This design was run with a modified .lib file in place of the original IHP SG13G2 PDK's. Gate delays, capacitances and power were changed (see the excerpt below), so these are not the results of the original IHP SG13G2. The PDK's .lef, .gds and wire RC files are unchanged.

===== config.mk =====
export PLATFORM = ihp-sg13g2
export DESIGN_NAME = regfile_write_arbiter
export DESIGN_NICKNAME = d
export VERILOG_FILES = /design/src/rtl/regfile_write_arbiter.sv
export SDC_FILE = /design/constraint.sdc
export NUM_CORES = 1
export LEC_CHECK = 0
export ABC_AREA = 1
export BUFFER_PORTS_ARGS = -buffer_cell sg13g2_buf_2
export CAP_MARGIN = 20
export CORE_MARGIN = 25
export CORE_UTILIZATION = 55
export DETAILED_ROUTE_END_ITERATION = 6
export LIB_FILES = /design/modified/sg13g2_stdcell_typ_1p20V_25C.lib
export PLACE_DENSITY = 0.81
export SYNTH_ARGS = -nofsm -noshare
export SYNTH_HDL_FRONTEND = slang
export SYNTH_SLANG_ARGS = --single-unit

===== constraint.sdc =====
create_clock -name iClk -period 3.8 [get_ports iClk]
set_clock_uncertainty 0.2 [all_clocks]
set_input_delay 0.38 -clock iClk [delete_from_list [all_inputs] [get_ports iClk]]
set_output_delay 0.38 -clock iClk [all_outputs]
set_load 0.005 [all_outputs]

===== src/rtl/regfile_write_arbiter.sv =====
// Register-file write arbiter: merges ALU (source A) and load-unit (source B) results onto
// a single registered write port. Each source is buffered in its own FIFO and a round-robin
// arbiter pops at most one entry per cycle. Writes to register 0 are dropped at entry.
// A pending-write query reports registers with writes still outstanding.
// Optional feature macro: WB_DIRECT_EN -- an accepted write whose FIFO is empty and which
// wins arbitration bypasses its FIFO straight into the output register.
module regfile_write_arbiter #(
  parameter int unsigned DATA_WIDTH = 32,
  parameter int unsigned ADDR_WIDTH = 5,
  parameter int unsigned FIFO_DEPTH = 4
) (
  input  logic                  iClk,
  input  logic                  iRst,
  input  logic                  iValidA,
  output logic                  oReadyA,
  input  logic [ADDR_WIDTH-1:0] iAddrA,
  input  logic [DATA_WIDTH-1:0] iDataA,
  input  logic                  iValidB,
  output logic                  oReadyB,
  input  logic [ADDR_WIDTH-1:0] iAddrB,
  input  logic [DATA_WIDTH-1:0] iDataB,
  output logic                  oEnWrite,
  output logic [ADDR_WIDTH-1:0] oAddrWrite,
  output logic [DATA_WIDTH-1:0] oDataWrite,
  input  logic [ADDR_WIDTH-1:0] iAddrQuery0,
  input  logic [ADDR_WIDTH-1:0] iAddrQuery1,
  output logic                  oPending0,
  output logic                  oPending1
);

  localparam int unsigned PtrW = (FIFO_DEPTH > 1) ? $clog2(FIFO_DEPTH) : 1;
  localparam int unsigned CntW = $clog2(FIFO_DEPTH + 1);

  typedef enum logic [0:0] {StLastA, StLastB} arb_state_e;

  // Index 0 is source A, index 1 is source B throughout.
  logic [1:0]            valid_in;
  logic [ADDR_WIDTH-1:0] addr_in [2];
  logic [DATA_WIDTH-1:0] data_in [2];
  logic [ADDR_WIDTH-1:0] query   [2];

  logic [ADDR_WIDTH-1:0] mem_addr_q [2][FIFO_DEPTH];
  logic [DATA_WIDTH-1:0] mem_data_q [2][FIFO_DEPTH];
  logic [PtrW-1:0]       wr_ptr_q [2];
  logic [PtrW-1:0]       wr_ptr_d [2];
  logic [PtrW-1:0]       rd_ptr_q [2];
  logic [PtrW-1:0]       rd_ptr_d [2];
  logic [CntW-1:0]       count_q  [2];
  logic [CntW-1:0]       count_d  [2];

  arb_state_e state_q, state_d;

  logic                  en_q, en_d;
  logic [ADDR_WIDTH-1:0] addr_q, addr_d;
  logic [DATA_WIDTH-1:0] data_q, data_d;

  logic [1:0] full, not_empty, ready, push_req, direct_cand, req, grant, pop, direct, push;
  logic [1:0] hit;

  assign valid_in   = {iValidB, iValidA};
  assign addr_in[0] = iAddrA;
  assign addr_in[1] = iAddrB;
  assign data_in[0] = iDataA;
  assign data_in[1] = iDataB;
  assign query[0]   = iAddrQuery0;
  assign query[1]   = iAddrQuery1;

  function automatic logic [PtrW-1:0] ptr_inc(input logic [PtrW-1:0] ptr);
    if (ptr == PtrW'(FIFO_DEPTH - 1)) return '0;
    return ptr + PtrW'(1);
  endfunction

  // Handshake: ready is purely from registered occupancy; forced low while in reset.
  always_comb begin
    full      = '0;
    not_empty = '0;
    ready     = '0;
    push_req  = '0;
    for (int unsigned s = 0; s < 2; s++) begin
      full[s]      = (count_q[s] == CntW'(FIFO_DEPTH));
      not_empty[s] = (count_q[s] != '0);
      ready[s]     = !iRst && !full[s];
      // Register-0 writes complete the handshake but are never stored.
      push_req[s]  = valid_in[s] && ready[s] && (addr_in[s] != '0);
    end
  end

  assign oReadyA = ready[0];
  assign oReadyB = ready[1];

  // Arbiter next state: round-robin between requesting sources, favouring the one not
  // granted last.
  always_comb begin
    direct_cand = '0;
`ifdef WB_DIRECT_EN
    direct_cand = push_req & ~not_empty;
`endif
    req     = not_empty | direct_cand;
    grant   = '0;
    state_d = state_q;
    if (req[0] && (!req[1] || state_q == StLastB)) begin
      grant[0] = 1'b1;
      state_d  = StLastA;
    end else if (req[1]) begin
      grant[1] = 1'b1;
      state_d  = StLastB;
    end
    pop    = grant & not_empty;
    // A grant to an empty FIFO can only come from a bypass candidate.
    direct = grant & ~not_empty;
    push   = push_req & ~direct;
  end

  // Arbiter state register.
  always_ff @(posedge iClk or posedge iRst) begin
    if (iRst) begin
      state_q <= StLastB;
    end else begin
      state_q <= state_d;
    end
  end

  // FIFO pointer and occupancy next state.
  always_comb begin
    for (int unsigned s = 0; s < 2; s++) begin
      wr_ptr_d[s] = push[s] ? ptr_inc(wr_ptr_q[s]) : wr_ptr_q[s];
      rd_ptr_d[s] = pop[s]  ? ptr_inc(rd_ptr_q[s]) : rd_ptr_q[s];
      count_d[s]  = count_q[s] + CntW'(push[s]) - CntW'(pop[s]);
    end
  end

  // FIFO pointer and occupancy registers.
  always_ff @(posedge iClk or posedge iRst) begin
    if (iRst) begin
      for (int unsigned s = 0; s < 2; s++) begin
        wr_ptr_q[s] <= '0;
        rd_ptr_q[s] <= '0;
        count_q[s]  <= '0;
      end
    end else begin
      for (int unsigned s = 0; s < 2; s++) begin
        wr_ptr_q[s] <= wr_ptr_d[s];
        rd_ptr_q[s] <= rd_ptr_d[s];
        count_q[s]  <= count_d[s];
      end
    end
  end

  // FIFO storage; contents need no reset since occupancy gates every read.
  always_ff @(posedge iClk) begin
    for (int unsigned s = 0; s < 2; s++) begin
      if (push[s]) begin
        mem_addr_q[s][wr_ptr_q[s]] <= addr_in[s];
        mem_data_q[s][wr_ptr_q[s]] <= data_in[s];
      end
    end
  end

  // Output register next state: load the granted entry, otherwise hold addr/data.
  always_comb begin
    en_d   = |grant;
    addr_d = addr_q;
    data_d = data_q;
    for (int unsigned s = 0; s < 2; s++) begin
      if (grant[s]) begin
        if (pop[s]) begin
          addr_d = mem_addr_q[s][rd_ptr_q[s]];
          data_d = mem_data_q[s][rd_ptr_q[s]];
        end else begin
          addr_d = addr_in[s];
          data_d = data_in[s];
        end
      end
    end
  end

  // Output register.
  always_ff @(posedge iClk or posedge iRst) begin
    if (iRst) begin
      en_q   <= 1'b0;
      addr_q <= '0;
      data_q <= '0;
    end else begin
      en_q   <= en_d;
      addr_q <= addr_d;
      data_q <= data_d;
    end
  end

  assign oEnWrite   = en_q;
  assign oAddrWrite = addr_q;
  assign oDataWrite = data_q;

  // Pending query: match against occupied FIFO slots and the live output register.
  always_comb begin
    logic [PtrW-1:0] occ;
    occ = '0;
    hit = '0;
    for (int unsigned n = 0; n < 2; n++) begin
      for (int unsigned s = 0; s < 2; s++) begin
        for (int unsigned i = 0; i < FIFO_DEPTH; i++) begin
          // Slot distance from the read pointer; occupied if below the count.
          occ = PtrW'(i) - rd_ptr_q[s];
          if ((CntW'(occ) < count_q[s]) && (mem_addr_q[s][i] == query[n])) begin
            hit[n] = 1'b1;
          end
        end
      end
      if (en_q && (addr_q == query[n])) begin
        hit[n] = 1'b1;
      end
      if (query[n] == '0) begin
        hit[n] = 1'b0;
      end
    end
  end

  assign oPending0 = hit[0];
  assign oPending1 = hit[1];

endmodule


===== ihp-sg13g2_excerpts/config.mk =====
# Some lines of ihp-sg13g2/config.mk
# The design's config.mk overrides what is set with ?=.
export DONT_USE_CELLS += \
sg13g2_lgcp_1 \
sg13g2_sighold \
sg13g2_slgcp_1 \
sg13g2_dfrbp_2
export MIN_ROUTING_LAYER    ?= Metal2
export MAX_ROUTING_LAYER    ?= Metal5

===== ihp-sg13g2_excerpts/tech.lef =====
# Some lines of ihp-sg13g2/lef/sg13g2_tech.lef
LAYER Metal2
  TYPE ROUTING ;
  DIRECTION VERTICAL ;
  PITCH 0.48 ;
  WIDTH 0.20 ;
END Metal2
LAYER Metal3
  TYPE ROUTING ;
  DIRECTION HORIZONTAL ;
  PITCH 0.42 ;
  WIDTH 0.20 ;
END Metal3
LAYER Metal4
  TYPE ROUTING ;
  DIRECTION VERTICAL ;
  PITCH 0.48 ;
  WIDTH 0.20 ;
END Metal4
LAYER Metal5
  TYPE ROUTING ;
  DIRECTION HORIZONTAL ;
  PITCH 0.42 ;
  WIDTH 0.20 ;
END Metal5
# Some lines of ihp-sg13g2/lef/sg13g2_stdcell.lef
SITE CoreSite
  CLASS CORE ;
  SIZE 0.48 BY 3.78 ;
END CoreSite

===== ihp-sg13g2_excerpts/setRC.tcl =====
# Some lines of ihp-sg13g2/setRC.tcl
# Resistance in kohm and capacitance in pF, per um of wire. Final timing uses extracted values instead.
set_layer_rc -layer Metal2 -resistance 2.53519E-03 -capacitance 1.69121E-04
set_layer_rc -layer Metal3 -resistance 1.54329E-03 -capacitance 1.82832E-04
set_layer_rc -layer Metal4 -resistance 6.31424E-04 -capacitance 1.66454E-04
set_layer_rc -layer Metal5 -resistance 6.84051E-04 -capacitance 8.57431E-05
set_wire_rc -signal -resistance 2.07259E-03 -capacitance 1.73072E-04
set_wire_rc -clock -resistance 2.48603E-03 -capacitance 1.44812E-04

===== ihp-sg13g2_excerpts/modified/cells.lib =====
/* modified .lib: these are not the original PDK's values */
/* Excerpt of the modified library that the flow read. It holds, for a selection of cell families,
   the type with the most instances after synthesis of run 1. It also covers part of the worst setup
   path after layout of run 1. Some of that path's arcs have their delay table, with only the index
   points near the path's slews and loads. Further tables are examples, with their first few index
   points only. Everything else is left out. */
/* /design/modified/sg13g2_stdcell_typ_1p20V_25C.lib (modified) */
library (sg13g2_stdcell_typ_1p20V_25C) {
  delay_model : table_lookup;
  capacitive_load_unit (1,pf);
  leakage_power_unit : "1pW";
  time_unit : "1ns";
  voltage_unit : "1V";
  nom_voltage : 1.2;
  power_lut_template (POWER_7x7ds1) {
    variable_1 : input_transition_time;
    variable_2 : total_output_net_capacitance;
  }
  lu_table_template (TIMING_DELAY_7x7ds1) {
    variable_1 : input_net_transition;
    variable_2 : total_output_net_capacitance;
  }
  power_lut_template (passive_POWER_7x1ds1) {
    variable_1 : input_transition_time;
  }
  cell (sg13g2_a21oi_1) {
    area : 9.072;
    cell_leakage_power : 113.332;
    pin (Y) {
      direction : "output";
      function : "!((A1*A2)+B1)";
      timing () {
        related_pin : "A2";
        timing_sense : negative_unate;
        timing_type : combinational;
        cell_rise (TIMING_DELAY_7x7ds1) {
          index_1 ("0.0186, 0.0966");
          index_2 ("0.001, 0.0234");
          values ( \
            "0.0434069, 0.147296", \
            "0.0656684, 0.173513" \
          );
        }
      }
    }
    pin (A1) {
      direction : "input";
      capacitance : 0.00430991;
    }
    pin (A2) {
      direction : "input";
      capacitance : 0.00436077;
    }
    pin (B1) {
      direction : "input";
      capacitance : 0.00411595;
    }
  }
  cell (sg13g2_and2_1) {
    area : 9.072;
    cell_leakage_power : 75.6855;
    pin (X) {
      direction : "output";
      function : "(A*B)";
      timing () {
        related_pin : "A";
        timing_sense : positive_unate;
        timing_type : combinational;
        cell_rise (TIMING_DELAY_7x7ds1) {
          index_1 ("0.0186, 0.0966");
          index_2 ("0.001, 0.0234, 0.039");
          values ( \
            "0.0430934, 0.0878033, 0.11621", \
            "0.0640167, 0.109359, 0.137717" \
          );
        }
      }
    }
    pin (A) {
      direction : "input";
      capacitance : 0.00302565;
    }
    pin (B) {
      direction : "input";
      capacitance : 0.00301798;
    }
  }
  cell (sg13g2_buf_2) {
    area : 9.072;
    pin (X) {
      direction : "output";
      function : "A";
      timing () {
        related_pin : "A";
        timing_sense : positive_unate;
        timing_type : combinational;
        cell_fall (TIMING_DELAY_7x7ds1) {
          index_1 ("0.0186, 0.0966");
          index_2 ("0.001, 0.0468, 0.078");
          values ( \
            "0.0518905, 0.104183, 0.13405", \
            "0.0827294, 0.136127, 0.166066" \
          );
        }
      }
    }
    pin (A) {
      direction : "input";
      capacitance : 0.00337885;
    }
  }
  cell (sg13g2_buf_4) {
    area : 14.5152;
    cell_leakage_power : 360.969;
    pin (X) {
      direction : "output";
      function : "A";
    }
    pin (A) {
      direction : "input";
      capacitance : 0.00477577;
    }
  }
  cell (sg13g2_dfrbpq_1) {
    area : 48.9888;
    cell_leakage_power : 306.31;
    pin (Q) {
      direction : "output";
      function : "IQ";
      timing () {
        related_pin : "CLK";
        timing_sense : non_unate;
        timing_type : rising_edge;
        cell_rise (TIMING_DELAY_7x7ds1) {
          index_1 ("0.0186, 0.0966");
          index_2 ("0.0234, 0.039");
          values ( \
            "0.163951, 0.196005", \
            "0.192179, 0.224319" \
          );
        }
      }
    }
    pin (CLK) {
      direction : "input";
      capacitance : 0.0026035;
      internal_power () {
        rise_power (passive_POWER_7x1ds1) {
          index_1 ("0.0186, 0.0966, 0.174");
          values ( \
            "0.00839557, 0.00810198, 0.00812204" \
          );
        }
      }
    }
    pin (D) {
      direction : "input";
      capacitance : 0.00133444;
    }
    pin (RESET_B) {
      direction : "input";
      capacitance : 0.00478146;
    }
    ff (IQ,IQN) {
      clear : "RESET_B'";
      clocked_on : "CLK";
      next_state : "D";
    }
  }
  cell (sg13g2_inv_1) {
    area : 5.4432;
    cell_leakage_power : 39.692;
    pin (Y) {
      direction : "output";
      function : "!(A)";
      timing () {
        related_pin : "A";
        timing_sense : negative_unate;
        timing_type : combinational;
        cell_fall (TIMING_DELAY_7x7ds1) {
          index_1 ("0.0186, 0.0966, 0.174");
          index_2 ("0.001, 0.0234");
          values ( \
            "0.0176966, 0.0642119", \
            "0.0353189, 0.104886", \
            "0.0448621, 0.135187" \
          );
        }
      }
    }
    pin (A) {
      direction : "input";
      capacitance : 0.00407178;
    }
  }
  cell (sg13g2_nand2_1) {
    area : 7.2576;
    cell_leakage_power : 60.1217;
    pin (Y) {
      direction : "output";
      function : "!(A*B)";
      timing () {
        related_pin : "A";
        timing_sense : negative_unate;
        timing_type : combinational;
        cell_fall (TIMING_DELAY_7x7ds1) {
          index_1 ("0.0186, 0.0966");
          index_2 ("0.001, 0.0234");
          values ( \
            "0.0265314, 0.109245", \
            "0.0465795, 0.145727" \
          );
        }
      }
    }
    pin (A) {
      direction : "input";
      capacitance : 0.00395372;
    }
    pin (B) {
      direction : "input";
      capacitance : 0.00408002;
    }
  }
  cell (sg13g2_nor2_1) {
    area : 7.2576;
    cell_leakage_power : 58.0465;
    pin (Y) {
      direction : "output";
      function : "!(A+B)";
      timing () {
        related_pin : "B";
        timing_sense : negative_unate;
        timing_type : combinational;
        cell_fall (TIMING_DELAY_7x7ds1) {
          index_1 ("0.0966, 0.174, 0.3294");
          index_2 ("0.001, 0.0234");
          values ( \
            "0.0354211, 0.0982204", \
            "0.0447258, 0.126409", \
            "0.0564727, 0.168558" \
          );
        }
      }
      internal_power () {
        related_pin : "B";
        rise_power (POWER_7x7ds1) {
          index_1 ("0.0186, 0.0966");
          index_2 ("0.001, 0.0234");
          values ( \
            "0.00199674, 0.00237021", \
            "0.00192217, 0.00214379" \
          );
        }
      }
    }
    pin (A) {
      direction : "input";
      capacitance : 0.00282783;
    }
    pin (B) {
      direction : "input";
      capacitance : 0.00271473;
    }
  }
  cell (sg13g2_o21ai_1) {
    area : 9.072;
    cell_leakage_power : 111.443;
    pin (Y) {
      direction : "output";
      function : "!((A1+A2)*B1)";
      timing () {
        related_pin : "A1";
        timing_sense : negative_unate;
        timing_type : combinational;
        cell_rise (TIMING_DELAY_7x7ds1) {
          index_1 ("0.0186, 0.0966");
          index_2 ("0.001, 0.0234");
          values ( \
            "0.0501311, 0.16772", \
            "0.0715112, 0.192024" \
          );
        }
      }
      internal_power () {
        related_pin : "B1";
        rise_power (POWER_7x7ds1) {
          index_1 ("0.0186, 0.0966");
          index_2 ("0.001, 0.0234");
          values ( \
            "0.000932116, 0.00121478", \
            "0.000847703, 0.00108487" \
          );
        }
      }
    }
    pin (A1) {
      direction : "input";
      capacitance : 0.00472017;
    }
    pin (A2) {
      direction : "input";
      capacitance : 0.00467684;
    }
    pin (B1) {
      direction : "input";
      capacitance : 0.00449348;
    }
  }
  cell (sg13g2_or3_1) {
    area : 12.7008;
    cell_leakage_power : 65.8384;
    pin (X) {
      direction : "output";
      function : "(A+B+C)";
      timing () {
        related_pin : "A";
        timing_sense : positive_unate;
        timing_type : combinational;
        cell_rise (TIMING_DELAY_7x7ds1) {
          index_1 ("0.0186, 0.0966");
          index_2 ("0.001, 0.0234, 0.039");
          values ( \
            "0.0335693, 0.0687424, 0.0914716", \
            "0.0548298, 0.090208, 0.112916" \
          );
        }
      }
    }
    pin (A) {
      direction : "input";
      capacitance : 0.00290554;
    }
    pin (B) {
      direction : "input";
      capacitance : 0.00283095;
    }
    pin (C) {
      direction : "input";
      capacitance : 0.00269145;
    }
  }
  cell (sg13g2_tiehi) {
    area : 7.2576;
    cell_leakage_power : 34.259;
    pin (L_HI) {
      direction : "output";
      function : "1";
    }
  }
  cell (sg13g2_xnor2_1) {
    area : 14.5152;
    cell_leakage_power : 188.924;
    pin (Y) {
      direction : "output";
      function : "!(A^B)";
      timing () {
        related_pin : "A";
        timing_sense : non_unate;
        timing_type : combinational;
        cell_rise (TIMING_DELAY_7x7ds1) {
          index_1 ("0.0186, 0.0966");
          index_2 ("0.001, 0.0234, 0.039");
          values ( \
            "0.027742, 0.0950716, 0.140937", \
            "0.0417883, 0.111477, 0.157528" \
          );
        }
      }
    }
    pin (A) {
      direction : "input";
      capacitance : 0.00590288;
    }
    pin (B) {
      direction : "input";
      capacitance : 0.00534273;
    }
  }
}

Results with the modified .lib:
---- The excerpt's cells in the synthesized netlist of run 1 ----
instances and area
  library cell      count  area of all instances (um^2)
  dfrbpq_1          349    17097.1
  nor2_1            282    2046.6
  nand2_1           239    1734.6
  o21ai_1           200    1814.4
  inv_1             185    1007.0
  a21oi_1           164    1487.8
  xnor2_1           52     754.8
  buf_4             44     638.7
  buf_2             35     317.5
  or3_1             25     317.5
  and2_1            17     154.2
  tiehi             1      7.3
  other types (19)  332    3926.1
  total             1925   31303.6

---- Worst setup path after layout of run 1, arc by arc ----
Extracted parasitics: loads include the wires, and delays are computed at the effective capacitance, not at the whole load.
launch
  path kind ............................... flip-flop to output port
  launch clock arrival .................... 0.2898 ns
arc by arc
  library cell  timing arc  transitions   wire delay to the input (ns)  input slew (ns)  fanout  load capacitance (pF)  cell delay (ns)  output arrival (ns)
  dfrbpq_1      CLK -> Q    rise -> rise  0.0000                        0.0218           7       0.0381                 0.1949           0.4847
  inv_1         A -> Y      rise -> fall  0.0006                        0.1181           3       0.0217                 0.1074           0.5927
  nor2_1        B -> Y      fall -> rise  0.0000                        0.0867           7       0.0562                 0.3175           0.9102
  nor2_1        A -> Y      rise -> fall  0.0007                        0.3837           1       0.0060                 0.0995           1.0104
  a21oi_1       A2 -> Y     fall -> rise  0.0000                        0.0707           2       0.0170                 0.1340           1.1444
  nor2_1        B -> Y      rise -> fall  0.0004                        0.1298           1       0.0099                 0.0675           1.2123
  nor2_1        A -> Y      fall -> rise  0.0001                        0.0469           1       0.0045                 0.0588           1.2712
  nand2_1       A -> Y      rise -> fall  0.0000                        0.0476           1       0.0041                 0.0462           1.3174
  nor2_1        A -> Y      fall -> rise  0.0000                        0.0348           1       0.0035                 0.0505           1.3679
  nor2b_1       A -> Y      rise -> fall  0.0000                        0.0389           1       0.0075                 0.0363           1.4042
  buf_2         A -> X      fall -> fall  0.0001                        0.0297           1       0.0110                 0.0677           1.4720
at the end point
  arrival ................................. 1.4722 ns
  data required time ...................... 3.2200 ns
  setup slack ............................. 1.7478 ns

Results with the modified .lib:
==> out/qor.txt, run 1 <==
status: finished clean
Initial DRC Count: 856
antenna violations before repair: 0
CTS Buffer Depth: 3
Starting Density: 56.1%
first-pass GRT wire length: 100,000 um
Seq/Total Area, Yosys: 54.6%
Hold Path End: wr_ptr_q[1]$_DFFE_PP0P_
max_slew headroom: 84.0%
Core Footprint: 0.0558 mm^2
port bufs: 129
DR DRC count: 0
Hold Crit Start: wr_ptr_q[1]$_DFFE_PP0P_
Period Utilization, post-route: 54.0%
worst skew pair latency: 290 ps
CTS tree: built
worst r2r src: count_q[2]$_DFF_PP0_
post-CTS setup buffer count: 0
Netlist cell types: 31
Pre-antenna DRT Iters: 5
Yosys Warn Count: 1
Ports: 130
Tapcells: 0
DIE AREA: 0.0833 mm^2
Worst Slack Setup Final: 1750 ps
H-tree levels: 3
most frequent cell after synthesis: dfrbpq_1
FF+latch count, synth: 349
final WL: 64,800 um
Post-Syn Area per Cell: 16.3 um^2
chip width: 289 um
Critical Path AT: 1470 ps
R2R setup slack: 1850 ps
Psw: 4710 uW
layout filler cell count: 2,734
max-cap viol count: 0
setup_tns: 0 ps
Clock Pin Slew Worst Setup and Hold Paths: 20 ps
PostCTS Resize Cnt: 0
fmax: 0.487 GHz
fraction of final layout cells with drive strength greater than 1: 8.52%
Worst Path Required: 3220 ps
Net Sw Frac: 37.1%
nets: 2,527
DP HPWL: 50,400 um
share of the synthesized area in the top cell type: 54.6%
RR Endpoint: mem_data_q[0][247]$_DFFE_PP_
final setup vio count: 0
Int Power: 8000 uW
Area contributors post-synth: dfrbpq_1 (55%), nor2_1 (6.5%), o21ai_1 (5.8%)
CP startpoint: rd_ptr_q[2]$_DFFE_PP0P_
pwr dens: 348 mW/mm^2
Root Driver: buf_8
vias: 14,400
worst slew pin tran: 402 ps
Hold Violations, Final: 0
vias in the first global route: 14,400
die height: 289 um
Crit. End Element: primary output
RSZ-0062 raised after global routing: false
Clk network pwr share: 18.6%
WS Path Type: register to primary output
antenna-violating nets left: 0
ant diodes: 0
CTS Sinks: 349
post-synth top area cell: dfrbpq_1
cell row count: 62
largest net degree at the start of global routing: 9
Area growth syn-to-layout: 16.5%
Hold Crit Class: register to register
max-fanout violation count: 0
pre-CTS setup slack: 1730 ps
placed insts: 2,384
Syn Inst Count: 1,925
Reg2Reg Depth: 13
RePlAce Congestion: 0.540
Final Max Slew Viols: 0
hold path depth: 1
# hold bufs at CTS: 0
ys flop type: dfrbpq_1
CTS Buf Count: 53
total track usage: 9.92%
Leak Pwr: 0.932 uW
drt wl/cell: 26.5 um
Final min period: 2050 ps
Via-to-Cell Ratio: 5.92
Remaining Overflow, GRT: 0
non-filler cells, final: 2,442
cell area after synthesis: 0.0313 mm^2
top post-synthesis cells by count: dfrbpq_1 (349), nor2_1 (282), nand2_1 (239), o21ai_1 (200), inv_1 (185)
startpoint types: register
crit path max fanout: 7
sequential group share of total power: 52.0%
combinational share of power: 29.4%
Worst VDD drop: 0.00986 V
cell usage in the layout (no fill, tap or decap), drive strengths merged:
master | synthesis | final
dfrbpq | 349 | 349
buf | 126 | 347
tiehi | 1 | 296
nor2 | 287 | 287
nand2 | 246 | 246
o21ai | 200 | 200
inv | 189 | 190
a21oi | 165 | 165
a22oi | 102 | 102
xnor2 | 52 | 52
xor2 | 51 | 51
nor3 | 35 | 35
or3 | 25 | 25
nor4 | 23 | 23
nand2b | 19 | 19
and2 | 17 | 17
nand3 | 13 | 13
or2 | 9 | 9
nor2b | 8 | 8
or4 | 7 | 7
and3 | 1 | 1
flip-flops by register name (all words and copies together), names as in the netlist:
register    cells
mem_addr_q     40
oAddrWrite      5
oDataWrite     32
mem_data_q    256
wr_ptr_q        4
state_q         1
oEnWrite        1
rd_ptr_q        4
count_q         6
worst max-delay path: stages, from the launching register on:
cell and delay (ps):
dfrbpq_1 190, inv_1 110, nor2_1 320, nor2_1 100, a21oi_1 130, nor2_1 70
nor2_1 60, nand2_1 50, nor2_1 50, nor2b_1 40, buf_2 70
area by class of cell:
type | instances | area (um^2) | share of cell area [%]
sequential | 349 | 17100 | 46.9
clock buffer | 57 | 2390 | 6.55
timing repair buffer | 290 | 2340 | 6.41
inverter | 189 | 1040 | 2.85
tie | 296 | 2150 | 5.89
multi-input combinational | 1260 | 11500 | 31.4
clock inverter | 1 | 7.26 | 0.0199
stage by stage:
step / total power (uW) / hold slack (ps) / instance area [um^2] / util, %
floorplan: 8950 / -2.81 / 33400 / -
global placement: 10000 / 4.91 / 34100 / 61.1
detailed placement: 10300 / 9.49 / 34100 / 61.1
CTS: 12700 / 9.85 / 36500 / 65.4
global route: 13500 / 10.5 / 36500 / 65.4
finish: 12700 / 17.8 / 36500 / 65.4
power by group through the flow:
stage	logic [uW]	registers [uW]	clock network, uW
4_1_cts	3710	6600	2380
5_1_grt	4210	6750	2500
2_1_floorplan	2650	6300	0
6_report	3730	6610	2360
3_5_place_dp	3660	6620	0
3_3_place_gp	3490	6560	0
metal layers:
metal | track usage [%] | wire length [um]
Metal4 | 0.328 | 3500
Metal2 | 25.5 | 34200
Metal5 | 0 | 0
Metal3 | 15.0 | 27200
worst max path at each step:
stage                              endpoint  depth (start not counted)
4_1_cts                           oPending0                         10
3_3_place_gp   mem_data_q[0][240]$_DFFE_PP_                         12
6_report                          oPending0                         10
2_1_floorplan                     oPending1                         10
5_1_grt                           oPending0                         10
3_5_place_dp   mem_data_q[0][175]$_DFFE_PP_                         11
cell families (layout without fill, tap and decap cells):
kind of cell / Yosys count / after routing / share of synthesized area [%]
xor gates and xnor gates: 103 / 103 / 4.78
DFF: 349 / 349 / 54.6
AOI/OAI and AO/OA: 467 / 467 / 14.1
other: 1 / 296 / 0.0232
buffers and inverters: 315 / 537 / 8.77
and+or+nand+nor: 690 / 690 / 17.7
No activity file was read; power rests on OpenSTA's default activity.
==> run 2, diff against run 1 <==
==> constraint.sdc (replaced) <==
create_clock -name iClk -period 2 [get_ports iClk]
set_clock_uncertainty 0.2 [all_clocks]
set_input_delay 0.2 -clock iClk [delete_from_list [all_inputs] [get_ports iClk]]
set_output_delay 0.2 -clock iClk [all_outputs]
set_load 0.005 [all_outputs]
Results with the modified .lib:
==> run 2 against run 1 <==
  * Wire length rose by 2.6%
  * Cell count is 4.6% higher
  * Global-route usage is 0.21 points higher
  * Sequential share of layout area is 2.0 points lower
  * First-iteration DRC count increased by 1.6%
  * Clock power is 90% higher
  * Critical path depth unchanged
  * Count of clock-buffer cells in the layout did not move
  * Worst setup slack got worse by 1700 ps
  * Cell area rose by 4.4%
==> out/qor.txt, run 2 (synthesis gave the netlist of run 1 again) <==
Metal4 wire length: 3510 um (+0.20%)
Root Driver: buf_8
Via-to-Cell Ratio: 5.80 (-1.9%)
CTS tree: built
Metal2 WL: 35,200 um (+3.1%)
CTS Sinks: 349 (unchanged)
max_slew headroom: 83.1% (-0.84 points)
Remaining Overflow, GRT: 0 (unchanged)
total track usage: 10.1% (+0.21 points)
die height: 289 um (unchanged)
fraction of final layout cells with drive strength greater than 1: 9.04% (+0.53 points)
Final min period: 1910 ps
vias in the first global route: 14,700 (+1.7%)
RePlAce Congestion: 0.537 (-0.48%)
antenna-violating nets left: 0 (unchanged)
setup_tns: 0 ps (unchanged)
startpoint types: register
max-fanout violation count: 0 (unchanged)
most frequent cells in the layout: dfrbpq_1 (349), tiehi (296), nor2_1 (282), nand2_1 (239), o21ai_1 (200)
fin util: 68.3% (+2.9 points)
status: finished clean
chip width: 289 um (unchanged)
Clock Pin Slew Worst Setup and Hold Paths: 20 ps (about the same)
vias: 14,800 (+2.6%)
Area growth syn-to-layout: 21.7%
commonest non-fill, non-tap cell in the layout: dfrbpq_1
DP HPWL: 50,600 um (+0.32%)
H-tree levels: 3 (unchanged)
final setup vio count: 0 (unchanged)
Pre-antenna DRT Iters: 4 (-1)
largest net degree at the start of global routing: 9 (unchanged)
max-cap viol count: 0 (unchanged)
Tapcells: 0 (unchanged)
DIE AREA: 0.0833 mm^2 (unchanged)
Hold Crit Class: register to register
RSZ-0062 raised after global routing: false
Worst VDD drop: 0.0175 V (+77%)
Period Utilization, post-route: 95.7%
Worst Path Required: 1990 ps (-1230 ps)
drt wl/cell: 26.0 um (-1.9%)
pwr dens: 639 mW/mm^2 (+83%)
WS Path Type: register to register
nets: 2,639 (+4.4%)
first-pass GRT wire length: 102,000 um (+2.2%)
Final Max Slew Viols: 0 (unchanged)
ant diodes: 0 (unchanged)
CTS Buf Count: 53 (unchanged)
max reg flops: 256 (unchanged)
port bufs: 129 (unchanged)
cell row count: 62 (unchanged)
Metal3 wire len: 27,800 um (+2.2%)
Starting Density: 56.1% (unchanged)
Crit. End Element: register
CTS Buffer Depth: 3 (unchanged)
fmax: 0.523 GHz
antenna violations before repair: 0 (unchanged)
Core Footprint: 0.0558 mm^2 (unchanged)
worst slew pin tran: 423 ps (+21.0 ps)
DR DRC count: 0 (unchanged)
Leak Pwr: 0.918 uW (-1.5%)
Critical Path AT: 1910 ps (+440 ps)
worst skew pair latency: 290 ps (about the same)
final WL: 66,500 um (+2.6%)
Initial DRC Count: 870 (+1.6%)
layout filler cell count: 2,570 (-6.0%)
crit path max fanout: 8 (+1)
Ports: 130 (unchanged)
Hold Violations, Final: 0 (unchanged)
==> run 2: cell count changes in the layout (fill, tap and decap cells not counted), sizes merged <==
cell	previous run	this run
dlygate4sd3	0	78
buf	347	381
==> run 2: layer usage <==
metal / vias up / share of wire [%] / track usage [%]
Metal1: 7535 / - / -
Metal4: 5 / 5.3 / 0.429
Metal2: 6795 / 53 / 26.1
Metal3: 483 / 42 / 15.1
Metal5: - / 0.042 / 0
==> run 2: critical path, cell delays in order (launching register included) <==
cell and delay (ps):
dfrbpq_1 210, nor3_1 90, nor2_2 70, nand2_2 50, dlygate4sd3_1 340, nor2_2 110
nand3_1 320, buf_2 190, buf_1 140, nand2_1 60, o21ai_1 40
==> run 2: worst paths after layout <==
path	slack (ps)	from	end	cells past startpoint
max in group asynchronous	1130	iRst	oDataWrite[22]$_DFFE_PP0P_	4
hold reg to reg	20	wr_ptr_q[2]$_DFFE_PP0P_	wr_ptr_q[2]$_DFFE_PP0P_	1
hold / removal	20	wr_ptr_q[2]$_DFFE_PP0P_	wr_ptr_q[2]$_DFFE_PP0P_	1
setup reg to reg	90	count_q[0]$_DFF_PP0_	mem_data_q[0][233]$_DFFE_PP_	10
min in group asynchronous	40	iRst	state_q$_DFFE_PP1P_	2
setup / recovery	90	count_q[0]$_DFF_PP0_	mem_data_q[0][233]$_DFFE_PP_	10
==> run 2: repair_timing <==
item,in CTS,in global routing
setup endpoints to repair,0,4
setup buffers,0,5
endpoints found under the hold margin,302,0
gates resized for setup,0,0
hold buffers,78,0
==> run 2: power breakdown <==
part | internal, uW | total (uW) | switching [uW]
clock network | 2320 | 4490 | 2170
registers | 10800 | 12600 | 1760
logic | 2150 | 7240 | 5090
==> run 2: final cells by class <==
cell class / count / area, um^2 / share of cell area [%]
repair buffers: 402 / 3960 / 10.4
clock inverters: 1 / 7.26 / 0.0191
flip-flops and latches: 349 / 17100 / 44.9
inverters: 189 / 1040 / 2.73
clock buffers: 57 / 2390 / 6.27
multi-input cells: 1260 / 11500 / 30.1
tie cells: 296 / 2150 / 5.64
==> run 2: per-stage QoR <==
stage | instances | hold WS (ps) | area, um^2 | worst slack [ps] | power (uW)
global placement | 2413 | 6.62 | 34400 | 508 | 19100
finish | 2554 | 20.6 | 38100 | 86.8 | 24300
floorplan | 2220 | -2.81 | 33400 | 710 | 17000
CTS | 2549 | 10.9 | 38000 | 136 | 24300
detailed placement | 2413 | 9.67 | 34400 | 451 | 19600
global route | 2554 | 18.8 | 38100 | 0.260 | 25700
==> run 3, diff against run 2 <==
--- a/config.mk
+++ b/config.mk
@@ -9,10 +9,10 @@
 export BUFFER_PORTS_ARGS = -buffer_cell sg13g2_buf_2
 export CAP_MARGIN = 20
 export CORE_MARGIN = 25
-export CORE_UTILIZATION = 55
+export CORE_UTILIZATION = 54
 export DETAILED_ROUTE_END_ITERATION = 6
 export LIB_FILES = /design/modified/sg13g2_stdcell_typ_1p20V_25C.lib
-export PLACE_DENSITY = 0.81
+export PLACE_DENSITY = 0.83
 export SYNTH_ARGS = -nofsm -noshare
 export SYNTH_HDL_FRONTEND = slang
 export SYNTH_SLANG_ARGS = --single-unit
==> constraint.sdc (replaced) <==
create_clock -name iClk -period 1.5 [get_ports iClk]
set_clock_uncertainty 0.2 [all_clocks]
set_input_delay 0.15 -clock iClk [delete_from_list [all_inputs] [get_ports iClk]]
set_output_delay 0.15 -clock iClk [all_outputs]
set_load 0.005 [all_outputs]
Results with the modified .lib:
==> run 3 against run 2 <==
  * Utilization is 0.63 points lower
  * Cell area is 1.5% higher
  * Count of clock-buffer cells in the layout stayed put
  * Via count rose by 1.7%
  * Sequential power is 33% higher
  * Critical endpoint is now mem_data_q[0][129]$_DFFE_PP_
  * Critical path type is now input pin to register
  * Cell count rose by 0.55%
  * Worst setup slack got worse by 26 ps
==> out/qor.txt, run 3 (synthesis gave the netlist of run 1 again) <==
status: finished clean
Clock Pin Slew Worst Setup and Hold Paths: 20 ps (about the same)
Core Footprint: 0.0572 mm^2 (+2.4%)
layout filler cell count: 2,625 (+2.1%)
nets: 2,653 (+0.53%)
final setup vio count: 0 (unchanged)
Metal4 wire length: 4030 um (+15%)
antenna violations before repair: 0 (unchanged)
register area: 0.0171 mm^2 (about the same)
Crit. End Element: register
Worst Slack Setup Final: 60.7 ps (-26.1 ps)
largest net degree at the start of global routing: 9 (unchanged)
Starting Density: 54.8% (-1.3 points)
max-cap viol count: 0 (unchanged)
cell row count: 63 (+1.6%)
Via-to-Cell Ratio: 5.87 (+1.1%)
placed insts: 2,428 (+0.62%)
Final Cell Area: 0.0387 mm^2 (+1.5%)
CTS Sinks: 349 (unchanged)
CTS Buf Count: 53 (unchanged)
most frequent cells in the layout: dfrbpq_1 (343), tiehi (296), nor2_1 (279), nand2_1 (239), o21ai_1 (200)
startpoint types: input pin
ant diodes: 0 (unchanged)
Final min period: 1440 ps
Remaining Overflow, GRT: 0 (unchanged)
non-filler cells, final: 2,568 (+0.55%)
Metal2 WL: 36,100 um (+2.3%)
WS Path Type: input pin to register
crit path max fanout: 8 (unchanged)
fmax: 0.695 GHz
max_slew headroom: 90.5% (+7.4 points)
max-fanout violation count: 0 (unchanged)
DIE AREA: 0.0846 mm^2 (+1.5%)
Multi-input gate area: 0.0115 mm^2 (+0.27%)
drt wl/cell: 26.3 um (+1.2%)
RSZ-0062 raised after global routing: true
Hold Violations, Final: 0 (unchanged)
total power: 33,000 uW (+36%)
Metal3 wire len: 27,600 um (-0.64%)
final WL: 67,700 um (+1.7%)
Critical Path AT: 1430 ps (-480 ps)
DP HPWL: 51,100 um (+0.94%)
Area growth syn-to-layout: 23.5%
worst skew pair latency: 300 ps (about the same)
Initial DRC Count: 946 (+8.7%)
first-pass GRT wire length: 103,000 um (+1.1%)
Ports: 130 (unchanged)
Root Driver: buf_8
Pre-antenna DRT Iters: 5 (+1)
vias in the first global route: 14,800 (+0.90%)
Tapcells: 0 (unchanged)
commonest non-fill, non-tap cell in the layout: dfrbpq_1
DR DRC count: 0 (unchanged)
chip width: 291 um (+0.76%)
Worst VDD drop: 0.0354 V (+100%)
max reg flops: 256 (unchanged)
Worst Path Required: 1490 ps (-500 ps)
Period Utilization, post-route: 96.0%
RePlAce Congestion: 0.529 (-1.6%)
H-tree levels: 3 (unchanged)
total track usage: 10.2% (+0.096 points)
CTS Buffer Depth: 3 (unchanged)
vias: 15,100 (+1.7%)
Leak Pwr: 0.968 uW (+5.4%)
fraction of final layout cells with drive strength greater than 1: 11.6% (+2.6 points)
WHS: 18.5 ps (-2.10 ps)
pre-CTS setup slack: 40.4 ps (-410 ps)
Hold Crit Class: register to register
CTS tree: built
Final Max Slew Viols: 0 (unchanged)
worst slew pin tran: 238 ps (-185 ps)
port bufs: 129 (unchanged)
die height: 291 um (+0.76%)
placed cell areas: 0.0349 mm^2 (+1.5%)
antenna-violating nets left: 0 (unchanged)
pwr dens: 853 mW/mm^2 (+34%)
==> run 3: changes by cell type in the layout (fill, tap and decap cells not counted), moves of 6 or more <==
cell      before  now
buf_1        172  136
buf_2        147  168
buf_8         12   27
buf_4          2   15
dfrbpq_1     349  343
dfrbpq_2       0    6
==> run 3: worst paths after layout <==
path	startpoint	cells after the start	to	slack (ps)
max in group asynchronous	iRst	5	oDataWrite[2]$_DFFE_PP0P_	440
hold / removal	wr_ptr_q[1]$_DFFE_PP0P_	1	wr_ptr_q[1]$_DFFE_PP0P_	20
setup / recovery	iRst	11	mem_data_q[0][129]$_DFFE_PP_	60
min in group asynchronous	iRst	3	oDataWrite[11]$_DFFE_PP0P_	380
setup reg to reg	count_q[4]$_DFF_PP0_	11	mem_data_q[0][108]$_DFFE_PP_	70
hold reg to reg	wr_ptr_q[1]$_DFFE_PP0P_	1	wr_ptr_q[1]$_DFFE_PP0P_	20
==> run 3: stage by stage <==
step | utilization, % | setup TNS, ps
global route | 67.6 | -8.78
CTS | 67.5 | 0
finish | 67.6 | 0
floorplan | - | 0
detailed placement | 61.0 | 0
global placement | 61.0 | 0
==> run 3: routing by layer <==
metal / GRT usage, % / vias up / part of all wire (%)
Metal4: 0.518 / 0 / 6.0
Metal2: 26.8 / 6917 / 53
Metal1: - / 7566 / -
Metal5: 0 / - / 0
Metal3: 14.9 / 586 / 41
==> run 3: cell type report <==
cell class / count / area share, %
repair buffers: 416 / 11.6
clock buffers: 57 / 6.18
flip-flops and latches: 349 / 44.2
clock inverters: 1 / 0.0188
inverters: 189 / 2.71
tie cells: 296 / 5.56
multi-input cells: 1260 / 29.7
==> run 3: report_power, final <==
| group | switching (uW) | internal (uW) |
|---|---|---|
| Clock | 2920 | 3090 |
| Sequential | 2300 | 14500 |
| Combinational | 7090 | 3140 |
| Total | 12300 | 20700 |
==> run 3: critical path: stages <==
cell,delay (ps)
dlygate4sd3_1,320
buf_2,100
nor2_2,80
nand2_2,60
nor2_2,130
nand2_2,100
nor2_2,90
buf_2,120
buf_1,170
nand2_1,90
o21ai_1,40
==> run 3: repair_timing <==
| item | in CTS | in global routing |
|---|---|---|
| pin swaps | 2 | 3 |
| endpoints found under the setup margin | 2 | 31 |
| hold buffers | 78 | 0 |
| hold endpoints to repair | 305 | 0 |
| gates resized for setup | 6 | 19 |
| cloned | 0 | 0 |
| setup buffers | 2 | 2 |
